**config.mk**
```make
export PLATFORM = asap7
export DESIGN_NAME = aes_mix_columns_iter
export DESIGN_NICKNAME = d
export VERILOG_FILES = /design/src/rtl/aes_mix_columns_iter.sv
export SDC_FILE = /design/constraint.sdc
export NUM_CORES = 1
export LEC_CHECK = 0
export BUFFER_PORTS_ARGS = -buffer_cell BUFx4_ASAP7_75t_R
export CORE_ASPECT_RATIO = 0.9
export CORE_MARGIN = 1.5
export CORE_UTILIZATION = 35
export CORNER = WC
export CTS_CLUSTER_DIAMETER = 40
export CTS_CLUSTER_SIZE = 16
export DETAILED_ROUTE_END_ITERATION = 10
export MAX_ROUTING_LAYER = M5
export PLACE_DENSITY = 0.59
export REMOVE_ABC_BUFFERS = 1
export SETUP_SLACK_MARGIN = 15.0
export SLEW_MARGIN = 20
export SYNTH_ARGS = -nofsm -noshare
export SYNTH_HDL_FRONTEND = slang
export SYNTH_SLANG_ARGS = --single-unit
```
**constraint.sdc**
```tcl
# times in ps, capacitances in fF
create_clock -name Clk -period 1660 [get_ports Clk]
set_input_delay 0 -clock Clk [delete_from_list [all_inputs] [get_ports Clk]]
set_output_delay 0 -clock Clk [all_outputs]
set_load 5 [all_outputs]
```
**src/rtl/aes_mix_columns_iter.sv**
```systemverilog
// AES MixColumns / InvMixColumns engine that handles COLS_PER_CYCLE state columns per clock.
// Latency: N = 4/COLS_PER_CYCLE edges from the accept edge to Out_Valid high.
// Backpressure: the result is held in DONE while Out_Ready=0. In_Ready is low throughout BUSY.
// Ports:
//   Clk/Rst            rising-edge clock, async active-high reset
//   In_Valid/In_Ready  input handshake; In_Data (state) and In_Mode (0=fwd, 1=inv) captured at accept
//   Out_Valid/Out_Ready output handshake; Out_Data holds the transformed state
//   Busy               high while columns are being transformed
module aes_mix_columns_iter #(
  parameter int BUS_WIDTH      = 128,
  parameter int COLS_PER_CYCLE = 4
) (
  input  logic                 Clk,
  input  logic                 Rst,
  input  logic                 In_Valid,
  output logic                 In_Ready,
  input  logic [BUS_WIDTH-1:0] In_Data,
  input  logic                 In_Mode,
  output logic                 Out_Valid,
  input  logic                 Out_Ready,
  output logic [BUS_WIDTH-1:0] Out_Data,
  output logic                 Busy
);

  generate
    if (BUS_WIDTH != 128) begin : g_bad_width
      $error("aes_mix_columns_iter: BUS_WIDTH must be 128");
    end
    if (COLS_PER_CYCLE != 1 && COLS_PER_CYCLE != 2 && COLS_PER_CYCLE != 4) begin : g_bad_cols
      $error("aes_mix_columns_iter: COLS_PER_CYCLE must be 1, 2 or 4");
    end
  endgenerate

  // Counter advance per BUSY cycle; 4 truncates to 0 so COLS_PER_CYCLE=4 finishes in one cycle.
  localparam logic [1:0] CNT_STEP = 2'(COLS_PER_CYCLE);
  localparam logic [1:0] CNT_LAST = 2'(4 - COLS_PER_CYCLE);

  typedef enum logic [1:0] {IDLE, BUSY, DONE} state_t;

  state_t               state, state_next;
  logic [1:0]           cnt;
  logic [BUS_WIDTH-1:0] in_reg;
  logic                 mode_reg;
  logic [BUS_WIDTH-1:0] res_reg;
  logic [BUS_WIDTH-1:0] res_next;
  logic [BUS_WIDTH-1:0] out_reg;
  logic                 accept;
  logic                 last_slice;

  function automatic logic [7:0] xtime(input logic [7:0] a);
    return {a[6:0], 1'b0} ^ (a[7] ? 8'h1b : 8'h00);
  endfunction

  // Multiply by a constant of at most 4 bits (all MixColumns coefficients fit).
  function automatic logic [7:0] gmul(input logic [7:0] a, input logic [3:0] b);
    logic [7:0] p;
    logic [7:0] x;
    p = 8'h00;
    x = a;
    for (int i = 0; i < 4; i++) begin
      if (b[i]) p = p ^ x;
      x = xtime(x);
    end
    return p;
  endfunction

  // One column, row r in bits [8r+7:8r]. Circulant matrix: o_i = sum_j k[(j-i) mod 4] * a_j.
  function automatic logic [31:0] mix_col(input logic [31:0] a, input logic inv);
    logic [3:0]  k [4];
    logic [31:0] o;
    k[0] = inv ? 4'he : 4'h2;
    k[1] = inv ? 4'hb : 4'h3;
    k[2] = inv ? 4'hd : 4'h1;
    k[3] = inv ? 4'h9 : 4'h1;
    o    = 32'h0;
    for (int i = 0; i < 4; i++) begin
      for (int j = 0; j < 4; j++) begin
        o[8*i +: 8] = o[8*i +: 8] ^ gmul(a[8*j +: 8], k[2'(j - i)]);
      end
    end
    return o;
  endfunction

  // Column c of row r lives at bits [32r+31-8c : 32r+24-8c].
  function automatic logic [31:0] get_col(input logic [127:0] s, input logic [1:0] c);
    logic [31:0] o;
    o = 32'h0;
    for (int r = 0; r < 4; r++) o[8*r +: 8] = s[32*r + 24 - 8*int'(c) +: 8];
    return o;
  endfunction

  function automatic logic [127:0] put_col(input logic [127:0] s, input logic [1:0] c,
                                           input logic [31:0] col);
    logic [127:0] o;
    o = s;
    for (int r = 0; r < 4; r++) o[32*r + 24 - 8*int'(c) +: 8] = col[8*r +: 8];
    return o;
  endfunction

  // Result register with the current slice of columns replaced by their transform.
  always_comb begin
    res_next = res_reg;
    for (int k = 0; k < COLS_PER_CYCLE; k++) begin
      res_next = put_col(res_next, cnt + 2'(k), mix_col(get_col(in_reg, cnt + 2'(k)), mode_reg));
    end
  end

  assign last_slice = (cnt == CNT_LAST);
  assign accept     = In_Valid & In_Ready;

  always_ff @(posedge Clk or posedge Rst) begin
    if (Rst) state <= IDLE;
    else     state <= state_next;
  end

  always_comb begin
    state_next = state;
    In_Ready   = 1'b0;
    Out_Valid  = 1'b0;
    case (state)
      IDLE: begin
        In_Ready = 1'b1;
        if (In_Valid) state_next = BUSY;
      end
      BUSY: begin
        if (last_slice) state_next = DONE;
      end
      DONE: begin
        Out_Valid = 1'b1;
        // Same-cycle handoff: the slot frees as soon as downstream takes the result.
        In_Ready  = Out_Ready;
        if (Out_Ready) state_next = In_Valid ? BUSY : IDLE;
      end
      default: state_next = IDLE;
    endcase
  end

  // Partial results accumulate in res_reg; Out_Data is loaded only once the last slice is done,
  // so it never shows a half-transformed state.
  always_ff @(posedge Clk or posedge Rst) begin
    if (Rst) begin
      in_reg   <= '0;
      mode_reg <= 1'b0;
      res_reg  <= '0;
      out_reg  <= '0;
      cnt      <= 2'd0;
    end else if (accept) begin
      in_reg   <= In_Data;
      mode_reg <= In_Mode;
      cnt      <= 2'd0;
    end else if (state == BUSY) begin
      res_reg <= res_next;
      cnt     <= cnt + CNT_STEP;
      if (last_slice) out_reg <= res_next;
    end
  end

  assign Out_Data = out_reg;
  assign Busy     = (state == BUSY);

endmodule
```
==> impl_metrics.tcl, run 1 <==
set metrics [dict create \
    status "complete, no violations" \
    grt_setup_unrepaired "no" \
    clkLatencyLatePin_ps 129 \
    cap_violations 0 \
    top_level_ports 264 \
    power.switching_uw 479 \
    viasPerCell 6.27 \
    critPathMaxFanout 42 \
    slew_headroom_pct 18.7 \
    grt_first_pass_wirelength_um 10300 \
    area_growth_pct 29.7 \
    slew_violations 0 \
    holdCritPathClass "in -> reg" \
    worstSetupStartpointType "flip-flop" \
    initial_core_util_pct 35.3 \
    drcViolationCount 0 \
    grt_pass1_vias 18600 \
    slowest_stage "BUFx3" \
    vdd_drop_max_v 0.000999 \
    cts_buffer_depth 3 \
    seqPwrFrac_pct 19.7 \
    ant_nets 0 \
    die_y_um 29.9 \
    rr_worst_depth 7 \
    leakagePower_nw 3670 \
    hold_buffers 514 \
    rows 99 \
    ys_seq_area_share_pct 34.8 \
    setup_slack_ps 855 \
    power_frac_clock_pct 8.4 \
    reg2reg_to "in_reg[99]" \
    worst_ep_arrival_time_ps 896 \
    fin_crit_sh_pct 48.5 \
    critPathKind "reg -> reg" \
    grt_max_degree 89 \
    gp_congestion 0.592 \
    critPathLaunch "state[0]" \
    port-buffer-count 263 \
    synth-seq-cells 259 \
    syn_inst 1892 \
    min_period_ps 805 \
    grtUsageTotal_pct 10.6 \
    power_mw 1.39 \
    required_ps 1751 \
    drtIter0Drc 305 \
    vias 19400 \
    wl_per_cell_um 2.19 \
    fmax_mhz 1240 \
    p_sw_share_pct 34.6 \
    dieArea_um2 986 \
    cts_setup_buffers 0 \
    end_kind "flip-flop" \
    synth_area_um2 282 \
    cts.reportedPaths.clkPinSlew_ps 21 \
    cts.sinks 259 \
    dpl.hpwl_um 4810 \
    syn_avg_cell_area_um2 0.149 \
    die_w_um 32.9 \
    drive_gt1_share_pct 63.6 \
    place_area_um2 319 \
    core_um2 798 \
    stdcell_area_um2 366 \
    cp_top_family "buffers and inverters" \
    hold_violations 0 \
    crit_path_cell_trace "INVx2 -> NOR2x1 -> NAND2x1 -> BUFx3 -> BUFx3 -> OA21x2 -> BUFx2" \
    fin_worst_skew_ps 12.7 \
    setup_viol 0 \
    worst-slew-pin-transition_ps 260 \
    combPwrFrac_pct 71.8 \
    intPower_uw 903 \
    fin_nets 2982 \
    holdWs_ps 8.44 \
    grt-ovfl-total 0 \
    reg2reg_from "state[0]" \
    crit_end "in_reg[99]" \
    power.density_nw_per_um2 3790 \
    cp.depth 7 \
    crit_top_cell "BUFx3" \
    yosysWarnings 1 \
    n_antenna_cell 0 \
    rrSetupSlack_ps 855 \
    cts-root-buf "BUFx8" \
    dp_worst_setup_slack_ps 837 \
    cts_buffers 20 \
    dr.pass1.iters 4 \
    routed_wl_um 6770 \
    critical_path.max_stage_delay_ps 131 \
    synth.distinct_cells 31 \
    path_buf_inv 4 \
    tritoncts "built" \
    htreeDepth 1 \
]
[worst min path at each step]
stage,from,to,slack [ps],cells past startpoint
final,In_Valid,in_reg[47],8,5
after global routing,In_Valid,in_reg[47],6,5
after CTS,In_Data[20],in_reg[20],-8,5
after detailed placement,In_Data[70],in_reg[70],52,2
after global placement,In_Data[70],in_reg[70],52,2
after floorplan,In_Data[47],in_reg[47],15,1
[cells in the final DEF (no fill, tap or decap), types with 2 or more instances in the layout]
master | netlist | final
NOR3x1 | 2 | 2
BUFx8 | 0 | 4
AND2x2 | 179 | 179
OA21x2 | 177 | 177
XOR2x2 | 141 | 141
OR2x2 | 5 | 5
AOI21x1 | 8 | 8
BUFx4 | 0 | 263
XNOR2x2 | 465 | 465
BUFx16f | 0 | 23
BUFx3 | 3 | 9
BUFx5 | 0 | 5
BUFx2 | 126 | 528
INVx1 | 145 | 142
OR3x1 | 5 | 5
NAND2x1 | 165 | 165
OAI21x1 | 7 | 7
AND3x1 | 8 | 8
OA211x2 | 3 | 3
XNOR2x1 | 8 | 8
DFFASRHQNx1 | 259 | 259
OR4x1 | 7 | 7
NOR2x1 | 20 | 20
AO22x1 | 4 | 4
AND4x1 | 4 | 4
AO21x1 | 137 | 137
TIEHIx1 | 1 | 259
INVx4 | 0 | 3
[cells in the mapped netlist]
cell type | n | area, µm²
AO22x1 | 4 | 0.525
INVx2 | 1 | 0.0583
AO33x2 | 1 | 0.146
NAND2x1 | 165 | 14.4
XNOR2x1 | 8 | 1.40
AOI22x1 | 1 | 0.146
OA21x2 | 177 | 18.1
INVx1 | 145 | 6.34
AND2x2 | 179 | 15.7
BUFx2 | 126 | 9.19
OR2x2 | 5 | 0.437
OR3x1 | 5 | 0.437
AOI211x1 | 1 | 0.175
BUFx3 | 3 | 0.262
OAI21x1 | 7 | 0.816
AOI21x1 | 8 | 0.933
NOR2x1 | 20 | 1.75
DFFASRHQNx1 | 259 | 98.2
BUFx6f | 6 | 0.875
OR4x1 | 7 | 0.714
XNOR2x2 | 465 | 74.6
AND3x1 | 8 | 0.700
AOI221x1 | 1 | 0.204
OA211x2 | 3 | 0.350
NOR3x1 | 2 | 0.321
AO31x2 | 1 | 0.233
XOR2x2 | 141 | 22.6
TIEHIx1 | 1 | 0.0437
AO21x1 | 137 | 12.0
OR2x4 | 1 | 0.117
AND4x1 | 4 | 0.408
[cells by family (layout without fill, tap and decap cells)]
logic type	count (synthesis)	in the layout	share of synthesized area, %
and+or+nand+nor	396	396	12.4
other	1	259	0.0155
DFF	259	259	34.8
xor gates and xnor gates	614	614	34.9
buffers and inverters	281	980	5.93
AOI/OAI and AO/OA	341	341	11.9
[power by group through the flow]
stage / registers, mW / clock network, mW / logic [mW]
finish: 0.274 / 0.117 / 0.995
global route: 0.278 / 0.124 / 1.04
CTS: 0.274 / 0.119 / 0.998
detailed placement: 0.277 / 0 / 0.965
global placement: 0.277 / 0 / 0.960
floorplan: 0.272 / 0 / 0.842
[area by class of cell]
| class | count | area (µm²) |
|---|---|---|
| clock buffers | 21 | 6.30 |
| clock inverters | 1 | 0.350 |
| fillers | 3852 | 432 |
| inverters | 146 | 6.53 |
| multi-input cells | 1351 | 167 |
| flip-flops and latches | 259 | 98.2 |
| well taps | 248 | 7.23 |
| tie cells | 259 | 11.3 |
| repair buffers | 812 | 68.7 |
[layer usage]
metal | wire (µm) | GRT usage, % | share of wire, %
M7 | 0 | - | 0
M6 | 0 | - | 0
M5 | 232 | 1.61 | 3.4
M4 | 414 | 1.58 | 6.1
M3 | 3280 | 16.7 | 49
M2 | 2840 | 19.5 | 42
[worst reg2reg max path, stage by stage (launching register included)]
cell	delay, ps
DFFASRHQNx1	98
INVx2	91
NOR2x1	92
NAND2x1	109
BUFx3	131
BUFx3	138
OA21x2	82
BUFx2	28
[per-stage QoR]
step | setup TNS [ps] | util, % | cells
3_3_place_gp | 0 | 39.9 | 2543
3_5_place_dp | 0 | 39.9 | 2543
2_1_floorplan | -30707 | - | 2015
6_report | 0 | 45.8 | 3097
4_1_cts | 0 | 45.5 | 3079
5_1_grt | 0 | 45.8 | 3097
Power figures use the tool's default switching activity.
==> inputs of run 2 (changes only) <==
==> constraint.sdc (replaced) <==
# times in ps, capacitances in fF
create_clock -name Clk -period 845 [get_ports Clk]
set_input_delay 0 -clock Clk [delete_from_list [all_inputs] [get_ports Clk]]
set_output_delay 0 -clock Clk [all_outputs]
set_load 5 [all_outputs]
==> impl_metrics.tcl, run 2 (same netlist as run 1, synthesis figures left out) <==
set metrics [dict create \
    status "complete, no violations" \
    slew_headroom_pct 25.9 \
    dp_cells 2547 \
    leakagePower_nw 3680 \
    grt-ovfl-total 0 \
    required_ps 845 \
    routed_wl_um 6850 \
    tritoncts "built" \
    crit_path_cell_trace "INVx2 -> BUFx2 -> NAND2x1 -> INVx4 -> BUFx16f -> BUFx12f -> BUFx2 -> BUFx4" \
    drcViolationCount 0 \
    fin_nets 2985 \
    rr_worst_depth 8 \
    htreeDepth 1 \
    final_cell_mix "536 x BUFx2, 465 x XNOR2x2, 263 x BUFx4" \
    min_period_ps 724 \
    crit_top_cell "BUFx2" \
    end_kind "primary output" \
    cp_top_family "buffers and inverters" \
    grtUsageTotal_pct 10.7 \
    top_level_ports 264 \
    fmax_mhz 1380 \
    place_area_um2 319 \
    power.density_nw_per_um2 7440 \
    clkLatencyLatePin_ps 130 \
    min_path_cells 5 \
    critical_path.max_stage_delay_ps 99 \
    cts.sinks 259 \
    slowest_stage "DFFASRHQNx1" \
    worstSetupStartpointType "flip-flop" \
    cts_buffers 20 \
    cts_buffer_depth 3 \
    viasPerCell 6.25 \
    port-buffer-count 263 \
    fin_cells 3100 \
    drive_gt1_share_pct 63.6 \
    slew_violations 0 \
    n_antenna_cell 0 \
    critPathMaxFanout 29 \
    gp_congestion 0.604 \
    area_growth_pct 29.7 \
    fin_worst_skew_ps 12.6 \
    dieArea_um2 986 \
    critPathKind "reg -> out" \
    drtIter0Drc 343 \
    wl_per_cell_um 2.21 \
    cts-root-buf "BUFx8" \
    rows 99 \
    initial_core_util_pct 35.3 \
    stdcell_area_um2 366 \
    dpl.hpwl_um 4830 \
    die_y_um 29.9 \
    worst_ep_arrival_time_ps 724 \
    holdCritPathClass "in -> reg" \
    cts.reportedPaths.clkPinSlew_ps 21 \
    die_w_um 32.9 \
    grt_first_pass_wirelength_um 10400 \
    worst-slew-pin-transition_ps 237 \
    final_common_cell "BUFx2" \
    vias 19400 \
    path_buf_inv 7 \
    vdd_drop_max_v 0.00205 \
    grt_setup_unrepaired "no" \
    hold_violations 0 \
    ant_nets 0 \
    fin_crit_sh_pct 85.6 \
    grt_max_degree 81 \
    core_um2 798 \
    grt_pass1_vias 18600 \
    power_mw 2.72 \
    cp.depth 8 \
    cap_violations 0 \
    setup_viol 0 \
    dr.pass1.iters 4 \
]
run 2: cell count changes in the layout (fill, tap and decap cells not counted):
cell     change
BUFx3        -8
BUFx16f      -1
BUFx2        +8
BUFx6f       +5
BUFx5        -1
run 2: layout make-up:
cell class | instances | area, µm²
fill | 3769 | 432
multi-input combinational | 1351 | 167
sequential | 259 | 98.2
timing repair buffer | 815 | 68.9
tie | 259 | 11.3
tap | 248 | 7.23
inverter | 146 | 6.53
clock buffer | 21 | 6.30
clock inverter | 1 | 0.350
run 2: repair_timing:
item                       4_1_cts  5_1_grt
setup endpoints to repair        0        0
hold endpoints to repair       189       11
hold buffers                   515       11
setup buffers                    0        0
run 2: worst paths after layout:
| kind | start | endpoint | slack (ps) |
|---|---|---|---|
| setup / recovery | state[0] | Busy | 121 |
| hold / removal | In_Valid | mode_reg | 8 |
| setup reg to reg | state[0] | res_reg[69] | 236 |
| hold reg to reg | res_reg[38] | res_reg[38] | 104 |
| max in group asynchronous | Rst | res_reg[94] | 710 |
| min in group asynchronous | Rst | in_reg[47] | 29 |
run 2: through the flow:
stage	utilization (%)	TNS, ps	worst slack [ps]	hold WS, ps
global placement	40.0	0	252	52.0
global route	45.9	0	85.9	1.58
detailed placement	40.0	0	267	52.2
floorplan	-	-318606	-1052	14.8
finish	45.9	0	121	8.32
CTS	45.6	0	137	-8.72
run 2: worst min-delay path: stages:
cell,delay [ps]
BUFx2,23
BUFx4,46
AO21x1,36
OA21x2,24
BUFx2,27
run 2: power by group:
| part | internal [mW] | switching, mW |
|---|---|---|
| Combinational | 1.22 | 0.729 |
| Sequential | 0.429 | 0.110 |
| Clock | 0.125 | 0.106 |
run 2: metal layers:
layer  share of wire, %  track usage [%]  wire [µm]  up-vias
M1                    -                -          -     7434
M4                  6.0             1.66        412      175
M6                    0                -          0        0
M7                    0                -          0        -
M3                   49             16.9       3330      777
M5                  3.3             1.55        228        0
M2                   42             19.7       2880    11000
==> inputs of run 3 (changes only) <==
--- a/config.mk
+++ b/config.mk
@@ -8,13 +8,12 @@
 export BUFFER_PORTS_ARGS = -buffer_cell BUFx4_ASAP7_75t_R
 export CORE_ASPECT_RATIO = 0.9
 export CORE_MARGIN = 1.5
-export CORE_UTILIZATION = 35
+export CORE_UTILIZATION = 40
 export CORNER = WC
-export CTS_CLUSTER_DIAMETER = 40
+export CTS_CLUSTER_DIAMETER = 10
 export CTS_CLUSTER_SIZE = 16
 export DETAILED_ROUTE_END_ITERATION = 10
-export MAX_ROUTING_LAYER = M5
-export PLACE_DENSITY = 0.59
+export PLACE_DENSITY = 0.65
 export REMOVE_ABC_BUFFERS = 1
 export SETUP_SLACK_MARGIN = 15.0
 export SLEW_MARGIN = 20
==> impl_metrics.tcl, run 3 (same netlist as run 1, synthesis figures left out) <==
set metrics [dict create \
    status "complete, no violations" \
    power.switching_uw 942 \
    grt-ovfl-total 0 \
    required_ps 939 \
    grtUsagem4_pct 2.19 \
    fin_cells 3092 \
    power_frac_clock_pct 9.5 \
    wl_m4_um 518 \
    intPower_mw 1.80 \
    cts.reportedPaths.clkPinSlew_ps 20 \
    worst-slew-pin-transition_ps 271 \
    core_um2 695 \
    final_common_cell "BUFx2" \
    grtUsageTotal_pct 9.06 \
    grt_setup_unrepaired "no" \
    port-buffer-count 263 \
    grt_util_m3_pct 19.2 \
    cts_buffers 22 \
    die_y_um 28.2 \
    initial_core_util_pct 40.6 \
    worstSetupStartpointType "flip-flop" \
    wl_m3_um 3320 \
    cts_buffer_depth 3 \
    leakagePower_nw 3710 \
    min_period_ps 647 \
    setup_viol 0 \
    power.density_nw_per_um2 7460 \
    combPwrFrac_pct 70.8 \
    hold_violations 0 \
    crit_path_cell_trace "INVx2 -> NOR2x1 -> NAND2x1 -> BUFx6f -> OA21x2 -> BUFx2" \
    clkLatencyLatePin_ps 134 \
    vias 19600 \
    drive_gt1_share_pct 63.7 \
    fin_crit_sh_pct 76.6 \
    gp_congestion 0.560 \
    slew_violations 0 \
    fmax_mhz 1550 \
    hold_end "in_reg[47]" \
    worst_ep_arrival_time_ps 741 \
    fin_worst_skew_ps 13.6 \
    die_w_um 31.0 \
    min_path_cells 5 \
    fin_nets 2987 \
    rr_worst_depth 6 \
    end_kind "flip-flop" \
    dp_cells 2528 \
    htreeDepth 1 \
    cap_violations 0 \
    p_sw_share_pct 34.4 \
    vdd_drop_max_v 0.00213 \
    reg2reg_to "in_reg[104]" \
    dr.pass1.iters 4 \
    wl_per_cell_um 2.16 \
    rrSetupSlack_ps 198 \
    drcViolationCount 0 \
    dpl.hpwl_um 4640 \
    reg2reg_from "state[0]" \
    place_area_um2 319 \
    critPathKind "reg -> reg" \
    top_level_ports 264 \
    holdCritPathClass "in -> reg" \
    dieArea_um2 874 \
    final_cell_mix "534 x BUFx2, 465 x XNOR2x2, 263 x BUFx4" \
    hp-start "In_Valid" \
    routed_wl_um 6690 \
    slowest_stage "DFFASRHQNx1" \
    grt.busiest_layer "M2" \
    seqPwrFrac_pct 19.7 \
    use_m2_pct 20.9 \
    grt_max_degree 91 \
    grt_first_pass_wirelength_um 10200 \
    drtIter0Drc 291 \
    cts-root-buf "BUFx8" \
    grt_pass1_vias 18900 \
    stdcell_area_um2 367 \
    rows 92 \
    n_antenna_cell 0 \
    slew_headroom_pct 15.2 \
    viasPerCell 6.34 \
    tritoncts "built" \
    ant_nets 0 \
    wl_m2_um 2620 \
    critPathMaxFanout 75 \
    cts.sinks 259 \
    area_growth_pct 30.2 \
    critical_path.max_stage_delay_ps 98 \
]
-- run 3: how the worst max path moves through the flow --
stage                    to  startpoint
5_1_grt         in_reg[104]    state[0]
2_1_floorplan     in_reg[0]    state[1]
6_report        in_reg[104]    state[0]
3_3_place_gp   res_reg[111]    state[0]
3_5_place_dp   res_reg[105]    state[0]
4_1_cts         in_reg[112]    state[0]
-- run 3: routing by layer --
metal	part of all wire, %	vias to the layer above
M6	0	0
M3	50	945
M7	0	-
M1	-	7445
M5	3.6	0
M4	7.7	194
M2	39	11000
-- run 3: power by group through the flow --
stage | logic [mW] | registers (mW) | clock network (mW)
floorplan | 1.65 | 0.533 | 0
global placement | 1.87 | 0.544 | 0
detailed placement | 1.88 | 0.545 | 0
CTS | 1.94 | 0.540 | 0.264
global route | 2.02 | 0.547 | 0.274
finish | 1.94 | 0.540 | 0.260
-- run 3: critical path, delay by kind of cell (launching register included) --
kind | cells | cell delay, ps
compound gates | 1 | 73
buf+inv | 3 | 199
flops | 1 | 98
simple gates | 2 | 170
-- run 3: stage by stage --
| stage | TNS (ps) | hold slack [ps] | util, % | total power, mW | setup WS (ps) |
|---|---|---|---|---|---|
| 2_1_floorplan | -318606 | 14.8 | - | 2.19 | -1052 |
| 3_3_place_gp | 0 | 52.0 | 45.8 | 2.41 | 229 |
| 3_5_place_dp | 0 | 52.2 | 45.9 | 2.42 | 223 |
| 4_1_cts | 0 | -10.7 | 52.4 | 2.75 | 208 |
| 5_1_grt | 0 | 4.07 | 52.9 | 2.84 | 184 |
| 6_report | 0 | 8.90 | 52.9 | 2.74 | 198 |
-- run 3: area by class of cell --
| cell class | count | area, µm² |
|---|---|---|
| Inverter | 146 | 6.53 |
| Sequential cell | 259 | 98.2 |
| Fill cell | 3342 | 327 |
| Timing Repair Buffer | 815 | 69.3 |
| Clock buffer | 25 | 7.32 |
| Clock inverter | 6 | 0.846 |
| Tap cell | 231 | 6.74 |
| Tie cell | 259 | 11.3 |
| Multi-Input combinational cell | 1351 | 167 |
-- run 3: what timing repair did --
action,4_1_cts,5_1_grt
setup buffers,0,0
hold endpoints to repair,172,13
hold buffers,513,15
